--- src/rtl/uart_bus_bridge.sv ---
// Serial debug bridge: 8N1 command frames on rx drive one 32-bit bus read or write; result returns on tx.
// Define UART_BRIDGE_TIMEOUT_EN to abort unanswered bus requests after TIMEOUT_CYCLES and reply 'E'.
module uart_bus_bridge #(
  parameter int CLK_FREQ       = 25000000,
  parameter int BIT_RATE       = 115200,
  parameter int TIMEOUT_CYCLES = 1024
) (
  input  logic        clk,
  input  logic        rst,
  input  logic        rx,
  output logic        tx,
  output logic        read_request,
  output logic        write_request,
  input  logic        read_response,
  input  logic        write_response,
  output logic [31:0] address,
  output logic [31:0] write_data,
  input  logic [31:0] read_data
);
  localparam int CLKS_PER_BIT = CLK_FREQ / BIT_RATE;
  localparam int HALF_BIT     = CLKS_PER_BIT / 2;
  localparam int CNT_W        = $clog2(CLKS_PER_BIT + 1);
  localparam logic [CNT_W-1:0] BIT_LAST  = CNT_W'(CLKS_PER_BIT - 1);
  localparam logic [CNT_W-1:0] HALF_LAST = CNT_W'(HALF_BIT - 1);

  localparam logic [7:0] CMD_READ      = 8'h52;
  localparam logic [7:0] CMD_WRITE     = 8'h57;
  localparam logic [7:0] REPLY_OK      = 8'h4B;
  localparam logic [7:0] REPLY_UNKNOWN = 8'h3F;
  localparam logic [7:0] REPLY_ERROR   = 8'h45;

  if (CLKS_PER_BIT < 4) begin : g_rate_check
    $error("uart_bus_bridge: CLK_FREQ/BIT_RATE must be at least 4");
  end
  if (TIMEOUT_CYCLES < 2) begin : g_timeout_check
    $error("uart_bus_bridge: TIMEOUT_CYCLES must be at least 2");
  end

  typedef enum logic [1:0] {RX_IDLE, RX_START, RX_DATA, RX_STOP} rx_state_e;
  typedef enum logic [2:0] {IDLE, ADDR, WDATA, BUS_RD, BUS_WR, RESP} state_e;

  logic             rx_meta_q, rx_sync_q, rx_prev_q;
  rx_state_e        rx_state_q, rx_state_d;
  logic [CNT_W-1:0] rx_cnt_q, rx_cnt_d;
  logic [2:0]       rx_bit_q, rx_bit_d;
  logic [7:0]       rx_shift_q, rx_shift_d;
  logic             rx_valid_q, rx_valid_d;

  logic [9:0]       tx_shift_q, tx_shift_d;
  logic [3:0]       tx_bits_q, tx_bits_d;
  logic [CNT_W-1:0] tx_cnt_q, tx_cnt_d;
  logic             tx_ready, tx_load;

  state_e      state_q, state_d;
  logic [1:0]  cnt_q, cnt_d;
  logic        is_write_q, is_write_d;
  logic [31:0] address_q, address_d;
  logic [31:0] write_data_q, write_data_d;
  logic [31:0] resp_buf_q, resp_buf_d;
  logic [2:0]  resp_left_q, resp_left_d;
  logic        read_request_q, read_request_d;
  logic        write_request_q, write_request_d;
  logic        bus_done;

`ifdef UART_BRIDGE_TIMEOUT_EN
  localparam int TMO_W = $clog2(TIMEOUT_CYCLES);
  localparam logic [TMO_W-1:0] TMO_LAST = TMO_W'(TIMEOUT_CYCLES - 1);
  logic [TMO_W-1:0] tmo_cnt_q, tmo_cnt_d;
`endif

  // Receiver: falling edge, re-check at half a bit, then sample each bit at its centre.
  always_comb begin
    rx_state_d = rx_state_q;
    rx_cnt_d   = rx_cnt_q;
    rx_bit_d   = rx_bit_q;
    rx_shift_d = rx_shift_q;
    rx_valid_d = 1'b0;
    case (rx_state_q)
      RX_IDLE: begin
        if (rx_prev_q && !rx_sync_q) begin
          rx_state_d = RX_START;
          rx_cnt_d   = '0;
        end
      end
      RX_START: begin
        if (rx_cnt_q == HALF_LAST) begin
          rx_cnt_d   = '0;
          rx_bit_d   = '0;
          rx_state_d = rx_sync_q ? RX_IDLE : RX_DATA;
        end else begin
          rx_cnt_d = rx_cnt_q + 1'b1;
        end
      end
      RX_DATA: begin
        if (rx_cnt_q == BIT_LAST) begin
          rx_cnt_d   = '0;
          rx_shift_d = {rx_sync_q, rx_shift_q[7:1]};
          rx_bit_d   = rx_bit_q + 1'b1;
          if (rx_bit_q == 3'd7) rx_state_d = RX_STOP;
        end else begin
          rx_cnt_d = rx_cnt_q + 1'b1;
        end
      end
      RX_STOP: begin
        if (rx_cnt_q == BIT_LAST) begin
          rx_cnt_d   = '0;
          rx_valid_d = rx_sync_q;
          rx_state_d = RX_IDLE;
        end else begin
          rx_cnt_d = rx_cnt_q + 1'b1;
        end
      end
      default: rx_state_d = RX_IDLE;
    endcase
  end

  // A new frame may load during the last cycle of the stop bit, keeping bytes back to back.
  assign tx_ready = (tx_bits_q == 4'd0) || (tx_bits_q == 4'd1 && tx_cnt_q == BIT_LAST);

  always_comb begin
    tx_shift_d = tx_shift_q;
    tx_bits_d  = tx_bits_q;
    tx_cnt_d   = tx_cnt_q;
    if (tx_bits_q != 4'd0) begin
      if (tx_cnt_q == BIT_LAST) begin
        tx_cnt_d   = '0;
        tx_shift_d = {1'b1, tx_shift_q[9:1]};
        tx_bits_d  = tx_bits_q - 1'b1;
      end else begin
        tx_cnt_d = tx_cnt_q + 1'b1;
      end
    end
    if (tx_load) begin
      tx_shift_d = {1'b1, resp_buf_q[31:24], 1'b0};
      tx_bits_d  = 4'd10;
      tx_cnt_d   = '0;
    end
  end

  assign bus_done = (read_request_q && read_response) || (write_request_q && write_response);

  always_comb begin
    state_d         = state_q;
    cnt_d           = cnt_q;
    is_write_d      = is_write_q;
    address_d       = address_q;
    write_data_d    = write_data_q;
    resp_buf_d      = resp_buf_q;
    resp_left_d     = resp_left_q;
    read_request_d  = 1'b0;
    write_request_d = 1'b0;
    tx_load         = 1'b0;
`ifdef UART_BRIDGE_TIMEOUT_EN
    tmo_cnt_d       = '0;
`endif
    case (state_q)
      IDLE: begin
        if (rx_valid_q) begin
          cnt_d = '0;
          if (rx_shift_q == CMD_READ || rx_shift_q == CMD_WRITE) begin
            is_write_d = (rx_shift_q == CMD_WRITE);
            state_d    = ADDR;
          end else begin
            resp_buf_d  = {REPLY_UNKNOWN, 24'h0};
            resp_left_d = 3'd1;
            state_d     = RESP;
          end
        end
      end
      ADDR: begin
        if (rx_valid_q) begin
          address_d = {address_q[23:0], rx_shift_q};
          cnt_d     = cnt_q + 1'b1;
          if (cnt_q == 2'd3) state_d = is_write_q ? WDATA : BUS_RD;
        end
      end
      WDATA: begin
        if (rx_valid_q) begin
          write_data_d = {write_data_q[23:0], rx_shift_q};
          cnt_d        = cnt_q + 1'b1;
          if (cnt_q == 2'd3) state_d = BUS_WR;
        end
      end
      BUS_RD, BUS_WR: begin
        read_request_d  = (state_q == BUS_RD);
        write_request_d = (state_q == BUS_WR);
        if (read_request_q || write_request_q) begin
          if (bus_done) begin
            read_request_d  = 1'b0;
            write_request_d = 1'b0;
            resp_buf_d      = read_request_q ? read_data : {REPLY_OK, 24'h0};
            resp_left_d     = read_request_q ? 3'd4 : 3'd1;
            state_d         = RESP;
          end
`ifdef UART_BRIDGE_TIMEOUT_EN
          else if (tmo_cnt_q == TMO_LAST) begin
            read_request_d  = 1'b0;
            write_request_d = 1'b0;
            resp_buf_d      = {REPLY_ERROR, 24'h0};
            resp_left_d     = 3'd1;
            state_d         = RESP;
          end else begin
            tmo_cnt_d = tmo_cnt_q + 1'b1;
          end
`endif
        end
      end
      RESP: begin
        if (resp_left_q == 3'd0) begin
          state_d = IDLE;
        end else if (tx_ready) begin
          tx_load     = 1'b1;
          resp_buf_d  = {resp_buf_q[23:0], 8'h00};
          resp_left_d = resp_left_q - 1'b1;
        end
      end
      default: state_d = IDLE;
    endcase
  end

  always_ff @(posedge clk) begin
    if (rst) begin
      rx_meta_q       <= 1'b1;
      rx_sync_q       <= 1'b1;
      rx_prev_q       <= 1'b1;
      rx_state_q      <= RX_IDLE;
      rx_cnt_q        <= '0;
      rx_bit_q        <= '0;
      rx_shift_q      <= '0;
      rx_valid_q      <= 1'b0;
      tx_shift_q      <= '1;
      tx_bits_q       <= '0;
      tx_cnt_q        <= '0;
      state_q         <= IDLE;
      cnt_q           <= '0;
      is_write_q      <= 1'b0;
      address_q       <= '0;
      write_data_q    <= '0;
      resp_buf_q      <= '0;
      resp_left_q     <= '0;
      read_request_q  <= 1'b0;
      write_request_q <= 1'b0;
`ifdef UART_BRIDGE_TIMEOUT_EN
      tmo_cnt_q       <= '0;
`endif
    end else begin
      rx_meta_q       <= rx;
      rx_sync_q       <= rx_meta_q;
      rx_prev_q       <= rx_sync_q;
      rx_state_q      <= rx_state_d;
      rx_cnt_q        <= rx_cnt_d;
      rx_bit_q        <= rx_bit_d;
      rx_shift_q      <= rx_shift_d;
      rx_valid_q      <= rx_valid_d;
      tx_shift_q      <= tx_shift_d;
      tx_bits_q       <= tx_bits_d;
      tx_cnt_q        <= tx_cnt_d;
      state_q         <= state_d;
      cnt_q           <= cnt_d;
      is_write_q      <= is_write_d;
      address_q       <= address_d;
      write_data_q    <= write_data_d;
      resp_buf_q      <= resp_buf_d;
      resp_left_q     <= resp_left_d;
      read_request_q  <= read_request_d;
      write_request_q <= write_request_d;
`ifdef UART_BRIDGE_TIMEOUT_EN
      tmo_cnt_q       <= tmo_cnt_d;
`endif
    end
  end

  assign tx            = tx_shift_q[0];
  assign read_request  = read_request_q;
  assign write_request = write_request_q;
  assign address       = address_q;
  assign write_data    = write_data_q;
endmodule
--- config.mk ---
export PLATFORM = ihp-sg13g2
export DESIGN_NAME = uart_bus_bridge
export DESIGN_NICKNAME = d
export VERILOG_FILES = /design/src/rtl/uart_bus_bridge.sv
export SDC_FILE = /design/constraint.sdc
export NUM_CORES = 1
export LEC_CHECK = 0
export ABC_AREA = 1
export BUFFER_PORTS_ARGS = -buffer_cell sg13g2_buf_2
export CORE_ASPECT_RATIO = 0.5
export CORE_MARGIN = 25
export CORE_UTILIZATION = 25
export CTS_CLUSTER_DIAMETER = 150
export DETAILED_ROUTE_END_ITERATION = 10
export GPL_TIMING_DRIVEN = 1
export SETUP_SLACK_MARGIN = 0.3
export SYNTH_ARGS = -nofsm -noshare
export SYNTH_HDL_FRONTEND = slang
export SYNTH_SLANG_ARGS = --single-unit
--- constraint.sdc ---
create_clock -name clk -period 1.3 [get_ports clk]
set_input_delay 0.26 -clock clk [delete_from_list [all_inputs] [get_ports clk]]
set_output_delay 0.26 -clock clk [all_outputs]
set_load 0.1 [all_outputs]
==> results.cfg, run 1 <==
[synth]
ys_ff_latch = 153
yosys-top-cells-count = 153 x dfrbpq_1, 119 x nand2_1, 118 x a21oi_1
yosysMostFrequentCell = dfrbpq_1
yosysWarnings = 1
ys.flop_type = dfrbpq_1
synth_compound_area_share_pct = 13.81
synth-seq-area-share_pct = 53.78
yosysTopAreaCell = dfrbpq_1
synthSimpleGateAreaFrac_pct = 22.35
synth_comb_area_leader = simple AND/OR/NAND/NOR gates
avgSynthCellArea_um2 = 15.13
synth_cells = 921
synth-xor-area-share_pct = 0.4166
yosys-top-cells-area = dfrbpq_1 54%, a21oi_1 7.7%, nand2_1 6.2%, o21ai_1 5.8%, nor2_1 4.8%
muxShareOfSynthArea_pct = 0
syn_area_um2 = 13940
yosysUniqueCellTypes = 28
yosys.area.top_type_share_pct = 53.78

[finish]
regArea_um2 = 7526
syn2layout_area_growth_pct = 55.69
fin_util_pct = 40.08
final_cells = 1375
multi_input_area_um2 = 5561
n_antenna_cell = 0
fin_nets = 1407
fillers = 3252
drive_above_1_share_pct = 32.15

[route]
via_count = 7062
final_antenna_net_count = 0
drt-initial-drc-count = 406
route.detailed.drc = 0
wirelength_um = 30890
wire_per_inst_um = 22.47
viasPerCell = 5.136
first_pass_iters = 4

[power]
p_int_mw = 14.80
power_frac_clock_pct = 39.0
p_switching_mw = 4.261
swShare_pct = 22.35
pwr-share-comb_pct = 21.8
p_leak_nw = 2224
power_density_nw_per_um2 = 878.4
peakVddDrop_v = 0.02902
seqPwrFrac_pct = 39.2

[setup_path]
cp_max_fo = 6
arrival_ns = 1.36
cp.required_ns = 1.46
crit_type = flop to flop
startpoint = state_q[1]
regToRegStartpoint = state_q[1]
crit_path_end_kind = flop
start_kind = flop

[timing]
setup_slack_ns = 0.1018
worst_slew_margin_rel_pct = 90.92
whs_ns = 0.1608
tightest_slew_ns = 0.2277
drv_fanout = 1
fin_crit_sh_pct = 92.17
fin_setup_tns_ns = 0
finalSetupViolations = 0
drv_slew = 0
grt_setup_unrepaired = true
finalHoldViolations = 0
clock_skew_ns = 0.006223
fmax_ghz = 0.8346
timing.final.crit_period_ns = 1.198

[placement]
io_buffers = 103
gp_congestion = 0.4604
post-place-cells = 1243
hpwl_um = 20990
pre_cts_slack_ns = 0.04247

[floorplanning]
rows = 43
core_area_um2 = 54150
num_io_pins = 104
die_h_um = 217.0
initial_core_util_pct = 25.74
die_w_um = 383.9
die_area_um2 = 83300
n_tap_cell = 0

[clock_tree]
path_clk_slew_ns = 0.02
h-tree-depth = 5
cts_buffers = 49
clock_path_buffers = 3
tritoncts = done
root_buffer = buf_16
clk_latency_ns = 0.29
clock-sinks = 153

[global_routing]
grt_max_degree = 17
gr-total-overflow = 0
grt_pass1_vias = 7030
globalRouteTotalUtil_pct = 4.581
antenna_found_initial = 0
metal3_usage_pct = 5.861
busiest_layer = Metal2
grt_util_metal2_pct = 13.24
grt_pass1_wl_um = 46090
grt_util_metal4_pct = 0.005032

[outcome]
violations = max-fanout violations
status = finished with violations

[hold_path]
hp-class = input pin to flop
hp-start = rx

[flow_run]
max_cap_violations = 0
sequential cells by signal (all words and copies together), names as in the netlist, 2 cells and up:
register	count
cnt_q	2
tx_bits_q	4
address	32
write_data	32
rx_cnt_q	8
rx_shift_q	8
resp_buf_q	32
tx_cnt_q	8
rx_bit_q	3
state_q	3
rx_state_q	2
tx_shift_q	9
resp_left_q	3
path summary, 6_finish.rpt:
kind                                  endpoint  slack, ns  depth (start not counted)
worst min-delay path                 rx_meta_q       0.16                          2
worst max-delay path            write_data[13]       0.10                         10
worst max register to register  write_data[13]       0.10                         10
worst min register to register       rx_sync_q       0.27                          1
stage by stage:
| step | total power [mW] | cell area, um2 |
|---|---|---|
| after global routing | 19.82 | 21700 |
| after floorplan | 10.03 | 15090 |
| after CTS | 18.74 | 20540 |
| after detailed placement | 10.69 | 16530 |
| final | 19.06 | 21700 |
| after global placement | 10.65 | 16530 |
per-layer routing:
metal | share of wire, % | vias up | wire length (um)
Metal4 | 2.4 | 0 | 750
Metal1 | - | 3840 | -
Metal2 | 64 | 3100 | 19810
Metal5 | 0 | - | 0
Metal3 | 33 | 122 | 10330
power groups by stage:
stage                     sequential (mW)  combinational [mW]  clock [mW]
after floorplan                      7.43                2.60           0
after global placement               7.48                3.17           0
after detailed placement             7.48                3.20           0
after CTS                            7.47                3.77        7.50
after global routing                 7.53                4.55        7.75
final                                7.48                4.15        7.43
critical path, cell delays in order (launching register included):
cell      delay [ns]
dfrbpq_2        0.21
buf_2           0.09
buf_2           0.08
inv_2           0.03
nor3_2          0.11
nand2_2         0.08
buf_8           0.12
buf_16          0.09
buf_16          0.07
o21ai_1         0.12
a21oi_1         0.07
cells by family after synthesis:
| group | count (synthesis) |
|---|---|
| XOR/XNOR | 4 |
| other | 1 |
| AO/OA/AOI/OAI | 211 |
| AND/OR/NAND/NOR | 376 |
| buffers and inverters | 176 |
| flip-flops | 153 |
placed cells by master, fill, tap and decap left out, types with 3 or more instances in the layout:
master,netlist,final
nor2_2,33,62
a21oi_2,0,14
nand2_1,119,79
buf_4,3,58
nand2_2,4,44
buf_16,3,69
nand2b_1,11,11
nor4_2,0,3
xnor2_1,3,3
dfrbpq_2,0,17
buf_8,7,63
nor2b_2,0,4
a22oi_1,3,3
nor3_2,1,13
nor2_1,92,63
tiehi,1,153
buf_1,29,84
a21oi_1,118,104
nor2b_1,29,25
o21ai_1,89,89
nor3_1,19,7
inv_2,5,14
inv_4,0,5
nand3_1,61,61
dfrbpq_1,153,136
inv_1,117,110
buf_2,12,75
what timing repair did:
action                                  CTS  global route
endpoints found under the setup margin  170           181
gates resized for setup                 220           135
hold buffers                              0             0
setup buffers                            43            33
pin swaps                                41            62
cell type report:
| type | count | area share [%] |
|---|---|---|
| Clock inverter | 7 | 0.1756 |
| Multi-Input combinational cell | 591 | 25.63 |
| Sequential cell | 153 | 34.68 |
| Tie cell | 153 | 5.117 |
| Timing Repair Buffer | 300 | 20.85 |
| Inverter | 122 | 3.303 |
| Clock buffer | 49 | 10.24 |
Power figures use the tool's default switching activity.
==> inputs of run 2 (changes only) <==
--- a/config.mk
+++ b/config.mk
@@ -8,11 +8,12 @@
 export ABC_AREA = 1
 export BUFFER_PORTS_ARGS = -buffer_cell sg13g2_buf_2
 export CORE_ASPECT_RATIO = 0.5
-export CORE_MARGIN = 25
-export CORE_UTILIZATION = 25
+export CORE_MARGIN = 18
+export CORE_UTILIZATION = 58
 export CTS_CLUSTER_DIAMETER = 150
 export DETAILED_ROUTE_END_ITERATION = 10
 export GPL_TIMING_DRIVEN = 1
+export PLACE_DENSITY = 0.82
 export SETUP_SLACK_MARGIN = 0.3
 export SYNTH_ARGS = -nofsm -noshare
 export SYNTH_HDL_FRONTEND = slang
==> run 2 against run 1 <==
Compared with the run above: the flow finishes with violations (max-fanout violations, negative setup slack); largest power group unchanged; clock power fell by 23%; non-clock buffer count up 25; clock-buffer cell count is 2 higher; highest routed layer is now Metal5; fmax shrank 18%; critical endpoint is now resp_buf_q[29]; die area is 55% lower; sequential power is 1% higher; global-route usage rose by 8.7 points; via count is 39% higher; register-to-register slack worse by 0.26 ns.
==> results.cfg, run 2 (synthesis gave the netlist of run 1 again) <==
[timing]
finalHoldViolations = 0
setup_slack_ns = -0.1540
worst_slew_margin_rel_pct = 91.19
finalSetupViolations = 64
clock_skew_ns = 0.01627
timing.final.crit_period_ns = 1.454
fin_crit_sh_pct = 111.8
whs_ns = 0.04021
fmax_ghz = 0.6877
fin_setup_tns_ns = -3.270
drv_slew = 0
grt_setup_unrepaired = true
drv_fanout = 1
tightest_slew_ns = 0.2210

[power]
power_frac_clock_pct = 32.1
peakVddDrop_v = 0.01038
swShare_pct = 28.71
pwr-share-comb_pct = 25.4
power.total_mw = 17.82
p_int_mw = 12.70
power_density_nw_per_um2 = 811.7
p_leak_nw = 395.7
seqPwrFrac_pct = 42.4
p_switching_mw = 5.117

[global_routing]
grt_pass1_vias = 7954
gr-total-overflow = 0
globalRouteTotalUtil_pct = 13.27
grt_max_degree = 17
antenna_found_initial = 0
grt_pass1_wl_um = 57200

[floorplanning]
rows = 28
core_area_um2 = 23170
die_area_um2 = 37170
initial_core_util_pct = 60.17
die_w_um = 255.2
n_tap_cell = 0
die_h_um = 145.6
num_io_pins = 104

[finish]
syn2layout_area_growth_pct = 57.52
multi_input_area_um2 = 5703
final_cells = 1402
final_cell_mix = 153 x tiehi, 134 x buf_1, 110 x inv_1
drive_above_1_share_pct = 36.52
design_area_um2 = 21960
fin_nets = 1432
final_common_cell = tiehi
fillers = 286
n_antenna_cell = 0
regArea_um2 = 7642
fin_util_pct = 94.78

[placement]
post-place-cells = 1238
hpwl_um = 20000
io_buffers = 103
gp_congestion = 0.5218
place_area_um2 = 16410
pre_cts_slack_ns = -0.03205

[setup_path]
crit_path_end_kind = flop
cp_max_fo = 4
crit_type = flop to flop
startpoint = state_q[2]
arrival_ns = 1.69
rrSetupSlack_ns = -0.15
regToRegStartpoint = state_q[2]
cp.required_ns = 1.53
start_kind = flop

[route]
wl_metal2_um = 23540
viasPerCell = 7.020
final_antenna_net_count = 0
first_pass_iters = 5
via_count = 9842
route.detailed.drc = 0
wire_per_inst_um = 40.37
wl_metal4_um = 10270
wirelength_um = 56600
metal3_length_um = 22280
drt-initial-drc-count = 1807

[clock_tree]
tritoncts = done
path_clk_slew_ns = 0.03
clock_path_buffers = 3
cts_buffers = 49
clock-sinks = 153
root_buffer = buf_8
clk_latency_ns = 0.38
h-tree-depth = 5
cts_hold_buf = 0

[flow_run]
max_cap_violations = 0

[outcome]
status = finished with violations
violations = max-fanout violations, negative setup slack

[hold_path]
hp-start = rst
hp-class = input pin to flop
==> run 2: power groups by stage <==
stage / Combinational [mW] / Clock [mW] / Sequential [mW]
floorplan: 2.60 / 0 / 7.43
global placement: 2.89 / 0 / 7.48
detailed placement: 2.99 / 0 / 7.50
CTS: 3.54 / 5.36 / 7.47
global route: 4.74 / 5.86 / 7.59
finish: 4.53 / 5.73 / 7.56
==> run 2: final cells by class <==
class | instances | area share [%]
inverters | 122 | 3.297
clock inverters | 7 | 0.1735
clock buffers | 51 | 6.917
flip-flops and latches | 153 | 34.81
multi-input cells | 591 | 25.97
repair buffers | 325 | 23.77
tie cells | 153 | 5.057
==> run 2: worst paths after layout <==
path                     to  depth (start not counted)
max          resp_buf_q[29]                         11
min                cnt_q[1]                          2
max reg2reg  resp_buf_q[29]                         11
min reg2reg  resp_buf_q[11]                          2
==> run 2: routing by layer <==
layer | share of wire (%) | up-vias | global-route usage (%)
Metal5 | 0.92 | - | 0
Metal4 | 18 | 88 | 2.387
Metal3 | 39 | 1233 | 17.68
Metal2 | 42 | 4651 | 35.31
Metal1 | - | 3870 | -
==> run 2: repair_timing <==
action                                  4_1_cts  5_1_grt
setup buffers                                36       70
hold endpoints to repair                      0        0
pin swaps                                    28       59
resized for setup                           285      220
endpoints found under the setup margin      202      190
==> run 2: worst max-delay path: stages, from the launching register on <==
cell and delay [ns]:
dfrbpq_1 0.20, inv_2 0.06, buf_1 0.12, buf_1 0.13, nand3_1 0.12, nand2_1 0.11
nand2_2 0.12, nor2b_1 0.11, nor2_1 0.07, nand3_1 0.06, nand2_1 0.08, nor2_1 0.13
==> inputs of run 3 (changes only) <==
--- a/config.mk
+++ b/config.mk
@@ -9,11 +9,12 @@
 export BUFFER_PORTS_ARGS = -buffer_cell sg13g2_buf_2
 export CORE_ASPECT_RATIO = 0.5
 export CORE_MARGIN = 18
-export CORE_UTILIZATION = 58
+export CORE_UTILIZATION = 59
+export CTS_BUF_LIST = sg13g2_buf_2 sg13g2_buf_4 sg13g2_buf_8
 export CTS_CLUSTER_DIAMETER = 150
 export DETAILED_ROUTE_END_ITERATION = 10
 export GPL_TIMING_DRIVEN = 1
-export PLACE_DENSITY = 0.82
+export PLACE_DENSITY = 0.83
 export SETUP_SLACK_MARGIN = 0.3
 export SYNTH_ARGS = -nofsm -noshare
 export SYNTH_HDL_FRONTEND = slang
==> run 3 against run 2 <==
Compared with the run above: the run still ends with max-fanout violations, negative setup slack unresolved; global-route usage is 0.19 points lower; sequential power barely moved; sequential share of layout area increased by 0.70 points; critical path depth is 1 lower; setup slack improved by 0.013 ns; first-iteration DRC count down 24%; largest cell class unchanged.
==> results.cfg, run 3 (synthesis gave the netlist of run 1 again) <==
[floorplanning]
die_w_um = 253.4
die_area_um2 = 36660
num_io_pins = 104
die_h_um = 144.7
n_tap_cell = 0
core_area_um2 = 22960
rows = 28
initial_core_util_pct = 60.70

[timing]
grt_setup_unrepaired = true
fin_setup_tns_ns = -3.219
drv_fanout = 1
setup_slack_ns = -0.1414
timing.final.crit_period_ns = 1.441
finalSetupViolations = 38
finalHoldViolations = 0
fmax_ghz = 0.6938
tightest_slew_ns = 0.3657
worst_slew_margin_rel_pct = 85.41
fin_crit_sh_pct = 110.9
drv_slew = 0
clock_skew_ns = 0.01565

[hold_path]
hp-class = input pin to flop

[setup_path]
regToRegStartpoint = rx_shift_q[4]
rrSetupSlack_ns = -0.14
cp.required_ns = 1.48
critical_path.endpoint = resp_buf_q[31]
crit_path_end_kind = flop
start_kind = flop
arrival_ns = 1.62
startpoint = rx_shift_q[4]
ff2ff_path_depth = 10
cp_max_fo = 8
crit_type = flop to flop
r2r_end = resp_buf_q[31]

[finish]
n_antenna_cell = 0
fin_nets = 1424
drive_above_1_share_pct = 32.74
syn2layout_area_growth_pct = 52.33
final_cell_mix = 153 x tiehi, 137 x buf_8, 129 x dfrbpq_1
final_common_cell = tiehi

[outcome]
violations = max-fanout violations, negative setup slack
status = finished with violations

[global_routing]
grt_max_degree = 17
grt_pass1_vias = 7785
globalRouteTotalUtil_pct = 13.08
grt_pass1_wl_um = 56400
gr-total-overflow = 0
antenna_found_initial = 0

[route]
first_pass_iters = 7
wire_per_inst_um = 36.27
drt-initial-drc-count = 1381
wl_metal4_um = 9292
viasPerCell = 6.805
route.detailed.drc = 0
wl_metal2_um = 22280
metal3_length_um = 18740
final_antenna_net_count = 0
via_count = 9479
wirelength_um = 50520

[power]
seqPwrFrac_pct = 44.4
power.total_mw = 16.97
pwr-share-comb_pct = 28.9
peakVddDrop_v = 0.01945
power_frac_clock_pct = 26.7
power_density_nw_per_um2 = 799.2
p_switching_mw = 4.651
p_leak_nw = 393.0
swShare_pct = 27.41
p_int_mw = 12.32

[placement]
hpwl_um = 20250
gp_congestion = 0.5165
io_buffers = 103
pre_cts_slack_ns = 0.006225

[clock_tree]
h-tree-depth = 5
cts_hold_buf = 0
path_clk_slew_ns = 0.03
cts_buffers = 49
clock-sinks = 153
root_buffer = buf_8
clk_latency_ns = 0.32
clock_path_buffers = 3
tritoncts = done

[flow_run]
max_cap_violations = 0
## run 3: cell types whose count changed in the layout (fill, tap and decap cells not counted), sizes merged
cell | previous run | this run
buf | 376 | 367
## run 3: layout make-up
class	instances	area, um2
tie cells	153	1110
inverters	122	716.7
repair buffers	317	5013
multi-input cells	591	5650
clock buffers	50	1165
flip-flops and latches	153	7539
fillers	359	1731
clock inverters	7	38.10
## run 3: how the worst min path moves through the flow
stage | depth (start not counted) | startpoint | to | slack (ns)
3_3_place_gp | 1 | rx_meta_q | rx_sync_q | 0.26
5_1_grt | 2 | rx | rx_meta_q | 0.13
4_1_cts | 2 | rx | rx_meta_q | 0.11
6_report | 2 | rx | rx_meta_q | 0.15
2_1_floorplan | 1 | rx_meta_q | rx_sync_q | 0.25
3_5_place_dp | 1 | rx_meta_q | rx_sync_q | 0.26
## run 3: power by group through the flow
stage	clock (mW)	combinational [mW]	sequential, mW
4_1_cts	4.29	3.68	7.47
2_1_floorplan	0	2.60	7.43
6_report	4.53	4.91	7.53
3_3_place_gp	0	2.92	7.48
5_1_grt	4.70	5.20	7.56
3_5_place_dp	0	3.04	7.50
## run 3: critical path, stage by stage, from the launching register on
cell	delay (ns)
dfrbpq_1	0.21
inv_1	0.07
nor2_1	0.11
nand3_1	0.21
nor3_2	0.19
nor2_2	0.10
buf_8	0.11
buf_16	0.08
nand3_1	0.05
nand2_1	0.09
nor2_1	0.09
## run 3: through the flow
stage          util (%)  area, um2  std cells  hold WS [ns]
2_1_floorplan         -      15090       1073        0.2526
3_3_place_gp      71.48      16410       1229        0.2564
3_5_place_dp      71.48      16410       1229        0.2592
4_1_cts           84.88      19490       1342        0.1099
5_1_grt           92.46      21230       1393        0.1284
6_report          92.46      21230       1393        0.1507
## run 3: layer usage
layer / vias up / share of wire [%] / GRT usage [%]
Metal5: - / 0.40 / 0
Metal2: 4493 / 44 / 36.64
Metal3: 1082 / 37 / 16.87
Metal4: 33 / 18 / 1.356
Metal1: 3871 / - / -
## run 3: timing repair
item | 4_1_cts | 5_1_grt
setup endpoints to repair | 182 | 205
pin swaps | 49 | 76
gates resized for setup | 236 | 196
setup buffers | 56 | 51
